### config.mk
export PLATFORM = asap7
export DESIGN_NAME = tick_scheduler
export DESIGN_NICKNAME = d
export VERILOG_FILES = /design/src/rtl/tick_scheduler_pkg.sv /design/src/rtl/tick_scheduler_channel.sv /design/src/rtl/tick_scheduler.sv
export SDC_FILE = /design/constraint.sdc
export NUM_CORES = 1
export LEC_CHECK = 0
export BUFFER_PORTS_ARGS = -buffer_cell BUFx2_ASAP7_75t_R
export CORE_MARGIN = 2
export CORE_UTILIZATION = 62
export CORNER = TC
export DETAILED_ROUTE_END_ITERATION = 16
export PLACE_DENSITY_LB_ADDON = 0.2
export REMOVE_ABC_BUFFERS = 1
export SYNTH_ARGS = -nofsm -noshare
export SYNTH_HDL_FRONTEND = slang
export SYNTH_HIERARCHICAL = 1
export SYNTH_MINIMUM_KEEP_SIZE = 0
export SYNTH_SLANG_ARGS = --single-unit
export TNS_END_PERCENT = 20
### constraint.sdc
# times in ps, capacitances in fF
create_clock -name clk_50MHz -period 302 [get_ports clk_50MHz]
set_clock_uncertainty 10 [all_clocks]
set_input_delay 15.1 -clock clk_50MHz [delete_from_list [all_inputs] [get_ports clk_50MHz]]
set_output_delay 15.1 -clock clk_50MHz [all_outputs]
set_load 3 [all_outputs]
### src/rtl/tick_scheduler_pkg.sv
// Shared types and helpers for the tick scheduler: channel FSM states,
// channel mode encodings and the prescaler divide-ratio calculation.
package tick_scheduler_pkg;

    typedef enum logic {
        ST_IDLE = 1'b0,
        ST_RUN  = 1'b1
    } ch_state_e;

    localparam logic MODE_PERIODIC = 1'b0;
    localparam logic MODE_ONESHOT  = 1'b1;

    function automatic int prescale_div(input int clk_hz, input int base_hz);
        return clk_hz / base_hz;
    endfunction

endpackage

### src/rtl/tick_scheduler_channel.sv
// One scheduler channel: counts base ticks down from its period register and
// emits a tick pulse, a square wave and a sticky one-shot done flag.
module tick_channel
    import tick_scheduler_pkg::*;
#(
    parameter int PW         = 16,
    parameter int DEF_PERIOD = 1000
) (
    input  logic          clk_50MHz,
    input  logic          rst,
    input  logic          base_tick,
    input  logic          start,
    input  logic          stop,
    input  logic          done_clr,
    input  logic          cfg_we,
    input  logic [PW-1:0] cfg_period,
    input  logic          cfg_mode,
    output logic          run,
    output logic          tick,
    output logic          sqw,
    output logic          done
);

    ch_state_e     state_q, state_d;
    logic [PW-1:0] cnt_q, cnt_d;
    logic [PW-1:0] period_q, period_d;
    logic          mode_q, mode_d;
    logic          tick_q, tick_d;
    logic          sqw_q, sqw_d;
    logic          done_q, done_d;

    always_ff @(posedge clk_50MHz or posedge rst) begin
        if (rst) begin
            state_q  <= ST_IDLE;
            cnt_q    <= '0;
            period_q <= PW'(DEF_PERIOD);
            mode_q   <= MODE_PERIODIC;
            tick_q   <= 1'b0;
            sqw_q    <= 1'b0;
            done_q   <= 1'b0;
        end else begin
            state_q  <= state_d;
            cnt_q    <= cnt_d;
            period_q <= period_d;
            mode_q   <= mode_d;
            tick_q   <= tick_d;
            sqw_q    <= sqw_d;
            done_q   <= done_d;
        end
    end

    // Start and reload read period_q/mode_q, so a same-cycle config write only
    // takes effect at the following reload or expiry.
    always_comb begin
        state_d  = state_q;
        cnt_d    = cnt_q;
        period_d = period_q;
        mode_d   = mode_q;
        tick_d   = 1'b0;
        sqw_d    = sqw_q;
        done_d   = done_clr ? 1'b0 : done_q;

        if (cfg_we) begin
            period_d = cfg_period;
            mode_d   = cfg_mode;
        end

        if (stop) begin
            state_d = ST_IDLE;
            cnt_d   = '0;
            sqw_d   = 1'b0;
        end else if (start) begin
            state_d = ST_RUN;
            cnt_d   = period_q;
            done_d  = 1'b0;
        end else if (state_q == ST_RUN && base_tick) begin
            if (cnt_q > PW'(1)) begin
                cnt_d = cnt_q - PW'(1);
            end else begin
                tick_d = 1'b1;
                sqw_d  = ~sqw_q;
                if (mode_q == MODE_ONESHOT) begin
                    state_d = ST_IDLE;
                    cnt_d   = '0;
                    done_d  = 1'b1;
                end else begin
                    cnt_d = period_q;
                end
            end
        end
    end

    assign run  = (state_q == ST_RUN);
    assign tick = tick_q;
    assign sqw  = sqw_q;
    assign done = done_q;

endmodule

### src/rtl/tick_scheduler.sv
// Shared timebase: a free-running prescaler producing base_tick, configuration
// decode with error reporting, and NCH independent tick channels.
module tick_scheduler
    import tick_scheduler_pkg::*;
#(
    parameter int CLK_HZ     = 50_000_000,
    parameter int BASE_HZ    = 1000,
    parameter int NCH        = 4,
    parameter int CHW        = 2,
    parameter int PW         = 16,
    parameter int DEF_PERIOD = 1000
) (
    input  logic           clk_50MHz,
    input  logic           rst,
    input  logic           cfg_we,
    input  logic [CHW-1:0] cfg_ch,
    input  logic [PW-1:0]  cfg_period,
    input  logic           cfg_mode,
    input  logic [NCH-1:0] start,
    input  logic [NCH-1:0] stop,
    input  logic [NCH-1:0] done_clr,
    output logic           cfg_err,
    output logic           base_tick,
    output logic [NCH-1:0] run,
    output logic [NCH-1:0] tick,
    output logic [NCH-1:0] sqw,
    output logic [NCH-1:0] done
);

    localparam int DIV = prescale_div(CLK_HZ, BASE_HZ);
    localparam int PSW = (DIV > 1) ? $clog2(DIV) : 1;

    logic [PSW-1:0] presc_q, presc_d;
    logic           base_tick_q, base_tick_d;
    logic           cfg_err_q, cfg_err_d;
    logic           cfg_ok;
    logic [NCH-1:0] cfg_sel;

    always_ff @(posedge clk_50MHz or posedge rst) begin
        if (rst) begin
            presc_q     <= '0;
            base_tick_q <= 1'b0;
            cfg_err_q   <= 1'b0;
        end else begin
            presc_q     <= presc_d;
            base_tick_q <= base_tick_d;
            cfg_err_q   <= cfg_err_d;
        end
    end

    // The prescaler never sees channel activity, so every channel shares one phase.
    always_comb begin
        presc_d     = presc_q + PSW'(1);
        base_tick_d = 1'b0;
        if (presc_q == PSW'(DIV - 1)) begin
            presc_d     = '0;
            base_tick_d = 1'b1;
        end

        cfg_ok    = cfg_we && (cfg_period != '0) && (32'(cfg_ch) < NCH);
        cfg_err_d = cfg_we && !cfg_ok;
        cfg_sel   = '0;
        for (int i = 0; i < NCH; i++) begin
            cfg_sel[i] = cfg_ok && (32'(cfg_ch) == i);
        end
    end

    for (genvar g = 0; g < NCH; g++) begin : g_ch
        tick_channel #(
            .PW         (PW),
            .DEF_PERIOD (DEF_PERIOD)
        ) u_channel (
            .clk_50MHz  (clk_50MHz),
            .rst        (rst),
            .base_tick  (base_tick_q),
            .start      (start[g]),
            .stop       (stop[g]),
            .done_clr   (done_clr[g]),
            .cfg_we     (cfg_sel[g]),
            .cfg_period (cfg_period),
            .cfg_mode   (cfg_mode),
            .run        (run[g]),
            .tick       (tick[g]),
            .sqw        (sqw[g]),
            .done       (done[g])
        );
    end

    assign base_tick = base_tick_q;
    assign cfg_err   = cfg_err_q;

endmodule

# After elaboration in Yosys (flattened, before gate mapping)
# Cells that the tools add are included.
[word_totals]
regBits = 166
out_inout_bits = 18
in_bits = 34
[op_classes]
n_eq_ne = 16
magnitude_cmp = 4
n_bitwise = 4
mux = 98
n_reduce_logical = 33
n_addsub = 5
[ops]
columns = ["cell", "n"]
rows = [
  ["16-bit 2-to-1 mux", 21],
  ["1-bit 2-to-1 mux", 77],
  ["16-bit by 1-bit greater-than comparator with 1-bit output (second input constant)", 4],
  ["16-bit by 1-bit subtractor with 16-bit output (second input constant)", 4],
  ["3-bit AND reduction", 8],
  ["3-bit nonzero test", 8],
  ["16-bit by 1-bit adder with 16-bit output (second input constant)", 1],
  ["16-bit equality test (second input constant)", 1],
  ["16-bit nonzero test", 1],
  ["3-bit != test (second input constant)", 4],
  ["1-bit logical AND", 10],
  ["2-bit by 1-bit != test with 1-bit output (second input constant)", 4],
  ["2-bit != test (second input constant)", 4],
  ["2-bit nonzero test", 4],
  ["2-bit equality test (second input constant)", 2],
  ["1-bit inverter", 4],
  ["2-bit by 1-bit equality test with 1-bit output (second input constant)", 1],
  ["2-bit logical NOT", 1],
  ["1-bit logical NOT", 1],
]

# Logic depth before layout (Yosys ltp)
# Gate-level depths: netlist of the first run.
[depth]
ltp_word = 6
ltp_mapped = 8
depth_no_buf = 7

# Modules after synthesis
# Netlist of the first run, hierarchy kept.
[by_module_without_submodules]
columns = ["module", "n_inst", "area_each_um2", "cells_each"]
rows = [
  ["tick_channel", 4, 29.699, 207],
  ["tick_scheduler", 1, 13.676, 88],
]

# Worst setup path before layout of the first run
# No wires, ideal clock.
[synth_path]
kind = "register to register"
from = "reg base_tick_q (netlist: base_tick)"
to = "reg g_ch[0].u_channel.cnt_q[1]"
t_arrival_ps = 276.8
slack_ps = 6.8
n_path_buf = 1
stages_incl_launch_ff = 7
required_time_ps = 283.6
period_less_slack_ps = 295.2
setup_time_ps = 8.4
cell_sequence = "DFFASRHQNx1 INVx1 AO21x2 OA211x2 BUFx6f AO32x1 AO21x2"
[synth_via]
elab_chain_len = 2
[synth_lines]
columns = ["element", "line", "rtl"]
rows = [
  ["from (decl)", "tick_scheduler.sv:34", "logic base_tick_q, base_tick_d;"],
  ["from (signal assigned)", "tick_scheduler.sv:46", "base_tick_q <= base_tick_d;"],
  ["1-bit logical AND", "tick_scheduler_channel.sv:76", "end else if (state_q == ST_RUN && base_tick) begin"],
  ["3-bit nonzero test (no source line)", "n/a", ""],
  ["to (signal assigned)", "tick_scheduler_channel.sv:43", "cnt_q <= cnt_d;"],
  ["to (decl)", "tick_scheduler_channel.sv:25", "logic [PW-1:0] cnt_q, cnt_d;"],
]
# No other way between the ends.
# A chain may end at the register's enable or synchronous reset.

# Final worst setup path of the first run
[layout_path]
from = "reg g_ch[3].u_channel.cnt_q[5]"
to = "reg g_ch[3].u_channel.done_q"
[layout_via]
elab_chain_len = 5
[layout_lines]
columns = ["element", "line", "rtl"]
rows = [
  ["from (decl)", "tick_scheduler_channel.sv:25", ""],
  ["from (signal assigned)", "tick_scheduler_channel.sv:43", ""],
  ["16-bit by 1-bit greater-than comparator with 1-bit output", "tick_scheduler_channel.sv:77", "if (cnt_q > PW'(1)) begin"],
  ["1-bit 2-to-1 mux", "tick_scheduler_channel.sv:77", ""],
  ["1-bit 2-to-1 mux", "tick_scheduler_channel.sv:76", ""],
  ["1-bit 2-to-1 mux", "tick_scheduler_channel.sv:72", "end else if (start) begin"],
  ["1-bit 2-to-1 mux", "tick_scheduler_channel.sv:68", "if (stop) begin"],
  ["net g_ch[3].u_channel.done_d", "tick_scheduler_channel.sv:30", "logic done_q, done_d;"],
  ["to (signal assigned)", "tick_scheduler_channel.sv:48", "done_q <= done_d;"],
  ["to (decl)", "tick_scheduler_channel.sv:30", ""],
]
# The timed path passes the listed nets, and every way through them passes these cells.

==> results.json, run 1 <==
{
  "num_io_pins": 52,
  "grt_max_degree": 35,
  "fin_nets": 1336,
  "h-tree-depth": 4,
  "cts_root_buf": "BUFx4",
  "startpoint_type": "flip-flop",
  "fin_crit_sh_pct": 98.52,
  "status": "completed",
  "seqPwrFrac_pct": 37.5,
  "syn-instance-count": 916,
  "p_total_mw": 1.744,
  "grt_pass1_wl_um": 4675,
  "nFillCells": 965,
  "gp_congestion": 0.5729,
  "drv_slew": 0,
  "avgRoutedWirePerCell_um": 2.064,
  "cts_made_buffers": 17,
  "fin_util_pct": 78.81,
  "critPathRequiredTime_ps": 359,
  "finalWirelength_um": 2929,
  "ant_nets": 0,
  "p_leak_nw": 117.8,
  "finalHoldViolCount": 0,
  "critPathKind": "flip-flop to flip-flop",
  "final_common_cell": "BUFx2",
  "critPathCaptureType": "flip-flop",
  "grt_pass1_vias": 9353,
  "dr.pass1.iters": 4,
  "drc_errors": 0,
  "ys_types": 36,
  "max_cap_violations": 0,
  "die_w_um": 18.62,
  "cts.sinks": 166,
  "initial_core_util_pct": 63.73,
  "coreArea_um2": 207.9,
  "holdWs_ps": 2.575,
  "cts.clk_slew.worst_paths_ps": 16,
  "combPwrFrac_pct": 29.4,
  "dp.cells": 1268,
  "portBuffers": 51,
  "p_sw_share_pct": 31.70,
  "intPower_mw": 1.191,
  "syn_to_final_growth_pct": 23.66,
  "viasPerCell": 7.188,
  "hp-class": "input pin to flip-flop",
  "overflow": 0,
  "final_cell_mix": "171 x BUFx2, 166 x DFFASRHQNx1, 166 x TIEHIx1",
  "max_freq_ghz": 3.361,
  "ys_seq_elements": 166,
  "drt_iter0_markers": 322,
  "cts_resized": 0,
  "final_cells": 1419,
  "period_minus_slack_ps": 297.5,
  "ys_seq_area_share_pct": 47.50,
  "clkLatencyLatePin_ps": 85,
  "ys.warnings.count": 36,
  "cellPowerDensity_nw_per_um2": 10650,
  "cp.arrival_ps": 354,
  "diodes": 0,
  "track_usage_pct": 10.35,
  "die-area_um2": 346.6,
  "slew_headroom_pct": 44.85,
  "row_count": 53,
  "tightest_slew_ps": 176.5,
  "vias": 10200,
  "cts_buffer_depth": 2,
  "rsz0062_at_grt": "false",
  "clkPwrFrac_pct": 33.1,
  "setup_violations": 0,
  "syn_area_um2": 132.5,
  "cts_tree": "done",
  "synth.avg_cell_area_um2": 0.1446,
  "vdd_drop_max_uv": 5453,
  "switchingPower_mw": 0.5530,
  "cp_max_fo": 4,
  "drive_gt1_share_pct": 37.55,
  "die_h_um": 18.62,
  "dp_hpwl_um": 2001,
  "tns_ps": 0
}
[registers in the layout, indices dropped and copies added (netlist names)]
name	cells
base_tick	1
g_ch.u_channel/tick	4
g_ch.u_channel/period_q	64
presc_q	16
g_ch.u_channel/mode_q	4
g_ch.u_channel/cnt_q	64
g_ch.u_channel/run	4
g_ch.u_channel/sqw	4
cfg_err	1
g_ch.u_channel/done	4
[worst max-delay path, cell delays in order, from the launching register on]
cell	delay [ps]
DFFASRHQNx1	69
AND4x1	43
NAND2x1	19
OR5x1	54
OA33x2	41
BUFx2	21
INVx2	6
BUFx2	15
[cell usage after synthesis, drive strengths merged]
library cell,number,area (um^2)
XOR2,4,0.6415
OR5,7,0.8165
BUF,30,2.683
OAI21,13,1.516
DFFASRHQN,166,62.93
AND4,52,5.365
NAND3,1,0.1604
AND3,27,2.464
OA21,93,9.492
AO22,24,3.149
AO32,24,2.799
AO21,61,5.686
OR2,7,0.6124
OA211,5,0.5832
NAND2,94,8.456
OR3,14,1.225
AND2,31,2.712
AOI21,5,0.5832
XNOR2,39,6.328
OR4,10,1.035
OAI22,12,1.750
INV,152,6.765
AO221,13,1.910
NOR2,23,2.012
OA33,4,0.5832
TIEHI,5,0.2187
[cell families (layout without fill, tap and decap cells)]
logic type	count (synthesis)	count (layout)	share of synthesized area (%)
simple gates	266	266	18.77
compound gates	254	254	21.18
buf+inv	182	418	7.132
flops	166	166	47.50
xor+xnor	43	43	5.261
other cells	5	166	0.1651
[path summary, 6_finish.rpt]
kind | start | endpoint | slack [ps] | depth (start not counted)
worst min-delay path | stop[3] | g_ch[3].u_channel/tick | 3 | 6
min in group asynchronous | rst | g_ch[0].u_channel/period_q[0] | 14 | 5
worst min register to register | g_ch[3].u_channel/period_q[10] | g_ch[3].u_channel/cnt_q[10] | 58 | 2
worst max register to register | g_ch[3].u_channel/cnt_q[5] | g_ch[3].u_channel/done | 4 | 7
max in group asynchronous | rst | g_ch[3].u_channel/sqw | 155 | 6
worst max-delay path | g_ch[3].u_channel/cnt_q[5] | g_ch[3].u_channel/done | 4 | 7
[power groups by stage]
| stage | Clock, mW | Combinational [mW] | Sequential (mW) |
|---|---|---|---|
| finish | 0.577 | 0.513 | 0.654 |
| global route | 0.594 | 0.535 | 0.657 |
| CTS | 0.576 | 0.505 | 0.653 |
| detailed placement | 0 | 0.472 | 0.663 |
| global placement | 0 | 0.465 | 0.663 |
| floorplan | 0 | 0.363 | 0.667 |
[metal layers]
| metal | up-vias | global-route usage (%) | routed length, um |
|---|---|---|---|
| M7 | - | 0.1146 | 3 |
| M5 | 6 | 2.340 | 83 |
| M1 | 3738 | - | - |
| M6 | 2 | 0.08826 | 7 |
| M4 | 81 | 2.445 | 366 |
| M2 | 5584 | 22.83 | 906 |
| M3 | 789 | 22.56 | 1562 |
[stage by stage]
step                instance area (um^2)  setup slack [ps]
finish                             163.8             4.478
global route                       163.8            0.8771
CTS                                163.7             4.892
detailed placement                 149.7             6.156
global placement                   149.7             9.491
floorplan                          136.8            -51.33
[cell type report]
class / instances / area, um^2 / share of cell area (%)
well taps: 106 / 3.091 / 1.887
repair buffers: 236 / 18.62 / 11.37
clock inverters: 5 / 0.3937 / 0.2403
tie cells: 166 / 7.261 / 4.432
inverters: 152 / 6.765 / 4.130
clock buffers: 25 / 4.884 / 2.981
flip-flops and latches: 166 / 62.93 / 38.41
multi-input cells: 563 / 59.88 / 36.55
[timing repair]
action                                 in CTS  in global routing
setup buffers                               0                  1
hold buffers                              120                  0
endpoints found under the hold margin     185                  0
setup endpoints to repair                   0                  1
(Power assumes the default switching activity.)
==> run 2, diff against run 1 <==
--- a/config.mk
+++ b/config.mk
@@ -6,12 +6,14 @@
 export NUM_CORES = 1
 export LEC_CHECK = 0
 export BUFFER_PORTS_ARGS = -buffer_cell BUFx2_ASAP7_75t_R
+export CORE_ASPECT_RATIO = 2
 export CORE_MARGIN = 2
 export CORE_UTILIZATION = 62
 export CORNER = TC
 export DETAILED_ROUTE_END_ITERATION = 16
 export PLACE_DENSITY_LB_ADDON = 0.2
 export REMOVE_ABC_BUFFERS = 1
+export SETUP_SLACK_MARGIN = 15.0
 export SYNTH_ARGS = -nofsm -noshare
 export SYNTH_HDL_FRONTEND = slang
 export SYNTH_HIERARCHICAL = 1
==> run 2 against run 1 <==
  * Global-route usage barely moved
  * Clock power is essentially flat
  * Critical path depth down 2
==> results.json, run 2 (synthesis gave the netlist of run 1 again) <==
{
  "status": "completed",
  "finalHoldViolCount": 0,
  "diodes": 0,
  "fin_nets": 1352,
  "fin_crit_sh_pct": 95.05,
  "cellPowerDensity_nw_per_um2": 10550,
  "fin_util_pct": 80.04,
  "critPathKind": "flip-flop to flip-flop",
  "syn_to_final_growth_pct": 25.52,
  "die_w_um": 14.34,
  "p_leak_nw": 118.7,
  "vias": 10274,
  "dp_slack_ps": 3.333,
  "ant_nets": 0,
  "finalWirelength_um": 3069,
  "die_h_um": 24.67,
  "hp-class": "input pin to flip-flop",
  "max_freq_ghz": 3.484,
  "dr.pass1.iters": 6,
  "cts_tree": "done",
  "num_io_pins": 52,
  "drc_errors": 0,
  "tns_ps": 0,
  "cts_made_buffers": 17,
  "drive_gt1_share_pct": 38.42,
  "drt_iter0_markers": 262,
  "vdd_drop_max_uv": 5472,
  "portBuffers": 51,
  "grt_max_degree": 35,
  "period_minus_slack_ps": 287.1,
  "dp_hpwl_um": 2099,
  "avgRoutedWirePerCell_um": 2.074,
  "setup_slack_ps": 14.95,
  "viasPerCell": 6.942,
  "cp_max_fo": 12,
  "startpoint_type": "flip-flop",
  "max_cap_violations": 0,
  "slew_headroom_pct": 50.44,
  "die-area_um2": 353.7,
  "grt_pass1_wl_um": 4803,
  "cts.clk_slew.worst_paths_ps": 17,
  "overflow": 0,
  "h-tree-depth": 4,
  "setup_violations": 0,
  "row_count": 75,
  "clkLatencyLatePin_ps": 87,
  "top_regs": "g_ch.u_channel/cnt_q (64), g_ch.u_channel/period_q (64), presc_q (16)",
  "drv_slew": 0,
  "grt_pass1_vias": 9403,
  "rsz0062_at_grt": "true",
  "track_usage_pct": 10.39,
  "critPathRequiredTime_ps": 360,
  "critPathCaptureType": "flip-flop",
  "final_common_cell": "BUFx2",
  "final_cell_mix": "184 x BUFx2, 166 x DFFASRHQNx1, 166 x TIEHIx1",
  "cts_buffer_depth": 2,
  "cts.sinks": 166,
  "cp.arrival_ps": 345,
  "coreArea_um2": 207.8,
  "tightest_slew_ps": 158.6,
  "initial_core_util_pct": 63.76,
  "cts_root_buf": "BUFx4",
  "gp_congestion": 0.5680
}
[run 2: cell count changes in the layout (fill, tap and decap cells not counted), sizes merged]
cell   change
BUF       +14
INV        +2
OA211      +1
[run 2: final timing paths]
path	depth (start not counted)	slack (ps)	start	end
min in group asynchronous	6	14	rst	g_ch[2].u_channel/period_q[5]
setup / recovery	5	15	g_ch[3].u_channel/cnt_q[2]	g_ch[3].u_channel/cnt_q[7]
hold reg to reg	1	45	g_ch[0].u_channel/period_q[15]	g_ch[0].u_channel/cnt_q[15]
hold / removal	5	8	cfg_period[9]	g_ch[1].u_channel/period_q[9]
setup reg to reg	5	15	g_ch[3].u_channel/cnt_q[2]	g_ch[3].u_channel/cnt_q[7]
max in group asynchronous	7	143	rst	g_ch[0].u_channel/cnt_q[10]
[run 2: worst max-delay path, stage by stage (launching register included)]
cell and delay [ps]:
DFFASRHQNx1 73, AND4x1 44, AND4x1 39, OA211x2 47, AO22x1 35, AO21x2 18
[run 2: cell type report]
class / instances / area, um^2
Tie cell: 166 / 7.261
Inverter: 152 / 6.765
Multi-Input combinational cell: 564 / 60.01
Tap cell: 150 / 4.374
Fill cell: 969 / 41.48
Sequential cell: 166 / 62.93
Timing Repair Buffer: 251 / 19.64
Clock inverter: 7 / 0.6998
Clock buffer: 24 / 4.607
[run 2: repair_timing]
item | CTS | global route
hold endpoints to repair | 184 | 4
pin swaps | 0 | 4
setup buffers | 2 | 5
hold buffers | 130 | 2
gates cloned | 0 | 1
resized for setup | 0 | 1
setup endpoints to repair | 7 | 34
[run 2: metal layers]
layer  vias to the layer above  wire length (um)  track usage, %
M1                        3772                 -               -
M7                           -                 8          0.4100
M3                         717              1813           25.10
M4                          86               297           2.728
M2                        5691               851           18.89
M6                           4                 2          0.1197
M5                           4                96           2.821
[run 2: where the power goes]
part           switching [mW]  leakage, nW  internal (mW)
Sequential             0.0631         28.1          0.591
Combinational           0.253         82.9          0.266
Clock                   0.255         7.67          0.325
Total                   0.572          119           1.18
[run 2: per-stage QoR]
stage               cell area [um^2]  std cells  power [mW]  hold slack (ps)
global placement               150.6       1309       1.127            29.82
detailed placement             150.6       1309       1.134            30.33
global route                   166.3       1480       1.799            2.372
finish                         166.3       1480       1.754            7.597
floorplan                      136.8       1047       1.030            2.188
CTS                            165.6       1472       1.739           0.1723
==> run 3, diff against run 2 <==
--- a/config.mk
+++ b/config.mk
@@ -5,10 +5,10 @@
 export SDC_FILE = /design/constraint.sdc
 export NUM_CORES = 1
 export LEC_CHECK = 0
-export BUFFER_PORTS_ARGS = -buffer_cell BUFx2_ASAP7_75t_R
+export BUFFER_PORTS_ARGS = -buffer_cell BUFx4_ASAP7_75t_R
 export CORE_ASPECT_RATIO = 2
 export CORE_MARGIN = 2
-export CORE_UTILIZATION = 62
+export CORE_UTILIZATION = 55
 export CORNER = TC
 export DETAILED_ROUTE_END_ITERATION = 16
 export PLACE_DENSITY_LB_ADDON = 0.2
==> run 3 against run 2 <==
  * Cell count shrank 2.4%
  * Sequential share of layout area shrank 0.41 points
  * Count of clock-buffer cells in the layout shrank 6
  * Fmax shrank 0.30%
  * Global-route usage shrank 1.3 points
  * Critical path depth is the same
  * Critical endpoint is now g_ch[2].u_channel/cnt_q[4]
  * Largest cell class unchanged
  * Highest routed layer is now M5
==> results.json, run 3 (synthesis gave the netlist of run 1 again) <==
{
  "status": "completed",
  "finalWirelength_um": 2933,
  "coreArea_um2": 235.6,
  "grt_pass1_vias": 9048,
  "grt_pass1_wl_um": 4607,
  "cts_tree": "done",
  "syn_to_final_growth_pct": 26.89,
  "gp_congestion": 0.5460,
  "vias": 9754,
  "reg2reg_slack_ps": 14,
  "slew_headroom_pct": 46.90,
  "max_freq_ghz": 3.473,
  "setup_violations": 0,
  "intPower_mw": 1.271,
  "die_w_um": 14.97,
  "switchingPower_mw": 0.6287,
  "cts.sinks": 166,
  "track_usage_pct": 9.112,
  "fin_crit_sh_pct": 95.33,
  "cellPowerDensity_nw_per_um2": 11300,
  "overflow": 0,
  "clkPwrFrac_pct": 39.1,
  "drc_errors": 0,
  "drv_slew": 0,
  "wl_m2_um": 914,
  "period_minus_slack_ps": 287.9,
  "finalHoldViolCount": 0,
  "seqPwrFrac_pct": 34.4,
  "cp_max_fo": 12,
  "multi_input_area_um2": 60.03,
  "p_sw_share_pct": 33.10,
  "route.m4.wl_um": 249,
  "dr.pass1.iters": 4,
  "diodes": 0,
  "max_cap_violations": 0,
  "vdd_drop_max_uv": 8912,
  "critPathRequiredTime_ps": 352,
  "combPwrFrac_pct": 26.5,
  "p_total_mw": 1.900,
  "cts_root_buf": "BUFx8",
  "drt_iter0_markers": 244,
  "grt_max_degree": 35,
  "reg2reg_from": "g_ch[2].u_channel/cnt_q[11]",
  "p_leak_nw": 122.3,
  "hold_depth": 4,
  "worstHoldStart": "cfg_period[0]",
  "drive_gt1_share_pct": 36.34,
  "final_cell_mix": "166 x DFFASRHQNx1, 166 x TIEHIx1, 144 x INVx1",
  "critPathKind": "flip-flop to flip-flop",
  "avgRoutedWirePerCell_um": 2.030,
  "dr_wl_m3_um": 1698,
  "seqCellArea_um2": 62.93,
  "fin_nets": 1306,
  "hp-class": "input pin to flip-flop",
  "whs_endpoint": "g_ch[2].u_channel/period_q[0]",
  "startpoint_type": "flip-flop",
  "cts_buffer_depth": 2,
  "die-area_um2": 388.5,
  "ff2ff_path_depth": 5,
  "timing.rr.end": "g_ch[2].u_channel/cnt_q[4]",
  "clkLatencyLatePin_ps": 83,
  "num_io_pins": 52,
  "cts_made_buffers": 17,
  "initial_core_util_pct": 56.23,
  "cts.clk_slew.worst_paths_ps": 14,
  "viasPerCell": 6.750,
  "dp_hpwl_um": 2107,
  "tightest_slew_ps": 169.9,
  "cp.arrival_ps": 338,
  "rsz0062_at_grt": "true",
  "tns_ps": 0,
  "top_regs": "g_ch.u_channel/cnt_q (64), g_ch.u_channel/period_q (64), presc_q (16)",
  "die_h_um": 25.95,
  "critPathCaptureType": "flip-flop",
  "row_count": 80,
  "nFillCells": 1249,
  "ant_nets": 0,
  "h-tree-depth": 4,
  "portBuffers": 51
}
==> run 3: cell count changes in the layout (fill, tap and decap cells not counted), moves of 2 or more <==
| cell | before | now |
|---|---|---|
| BUFx4 | 1 | 51 |
| BUFx2 | 184 | 87 |
| CKINVDCx6p67 | 0 | 2 |
| CKINVDCx5p33 | 0 | 5 |
| INVx4 | 2 | 0 |
| BUFx3 | 62 | 60 |
| INVx6 | 3 | 5 |
| BUFx16f | 0 | 16 |
| BUFx10 | 20 | 2 |
==> run 3: worst max-delay path, cell delays in order, from the launching register on <==
cell	delay [ps]
DFFASRHQNx1	71
AND4x1	45
AND4x1	39
OA211x2	46
AO32x1	34
AO21x1	18
==> run 3: worst max-delay path by stage <==
stage | from | cells past startpoint | to | slack (ps)
final | g_ch[2].u_channel/cnt_q[11] | 5 | g_ch[2].u_channel/cnt_q[4] | 14
after global routing | g_ch[0].u_channel/cnt_q[5] | 5 | g_ch[0].u_channel/cnt_q[0] | 10
after CTS | g_ch[2].u_channel/cnt_q[11] | 5 | g_ch[2].u_channel/done | 10
after detailed placement | cfg_period[8] | 8 | g_ch[1].u_channel/period_q[3] | -1
after global placement | cfg_period[13] | 8 | g_ch[1].u_channel/period_q[0] | -0.1
after floorplan | cfg_period[13] | 6 | g_ch[0].u_channel/mode_q | -51
==> run 3: layer usage <==
layer / up-vias / global-route usage (%) / part of all wire, %
M7: - / 0 / 0
M6: 0 / 0 / 0
M5: 0 / 2.049 / 2.4
M4: 52 / 2.179 / 8.5
M3: 502 / 21.72 / 58
M2: 5521 / 17.73 / 31
M1: 3679 / - / -
==> run 3: metrics by stage <==
step	cell area (um^2)	hold slack, ps	setup WS, ps	cells	utilization, %
CTS	167.4	0.1999	10.22	1438	71.06
global route	168.1	0.04204	10.44	1445	71.34
floorplan	136.8	2.188	-51.33	1047	-
global placement	152.6	31.18	-0.1186	1321	64.78
detailed placement	152.6	31.41	-1.047	1321	64.78
finish	168.1	1.489	14.09	1445	71.34
==> run 3: power by group through the flow <==
stage | Combinational (mW) | Sequential (mW) | Clock, mW
detailed placement | 0.474 | 0.665 | 0
finish | 0.503 | 0.654 | 0.742
CTS | 0.496 | 0.654 | 0.747
global route | 0.525 | 0.658 | 0.768
global placement | 0.469 | 0.664 | 0
floorplan | 0.363 | 0.667 | 0
==> run 3: what timing repair did <==
item / 4_1_cts / 5_1_grt
pin swaps: 0 / 2
hold buffers: 84 / 3
resized for setup: 1 / 1
gates cloned: 0 / 1
setup endpoints to repair: 9 / 24
hold endpoints to repair: 176 / 5
setup buffers: 1 / 3
==> run 3: final cells by class <==
| cell class | instances | share of cell area [%] |
|---|---|---|
| clock buffers | 18 | 3.279 |
| clock inverters | 14 | 1.821 |
| inverters | 152 | 4.025 |
| multi-input cells | 564 | 35.71 |
| flip-flops and latches | 166 | 37.44 |
| well taps | 160 | 2.776 |
| tie cells | 166 | 4.320 |
| repair buffers | 205 | 10.63 |
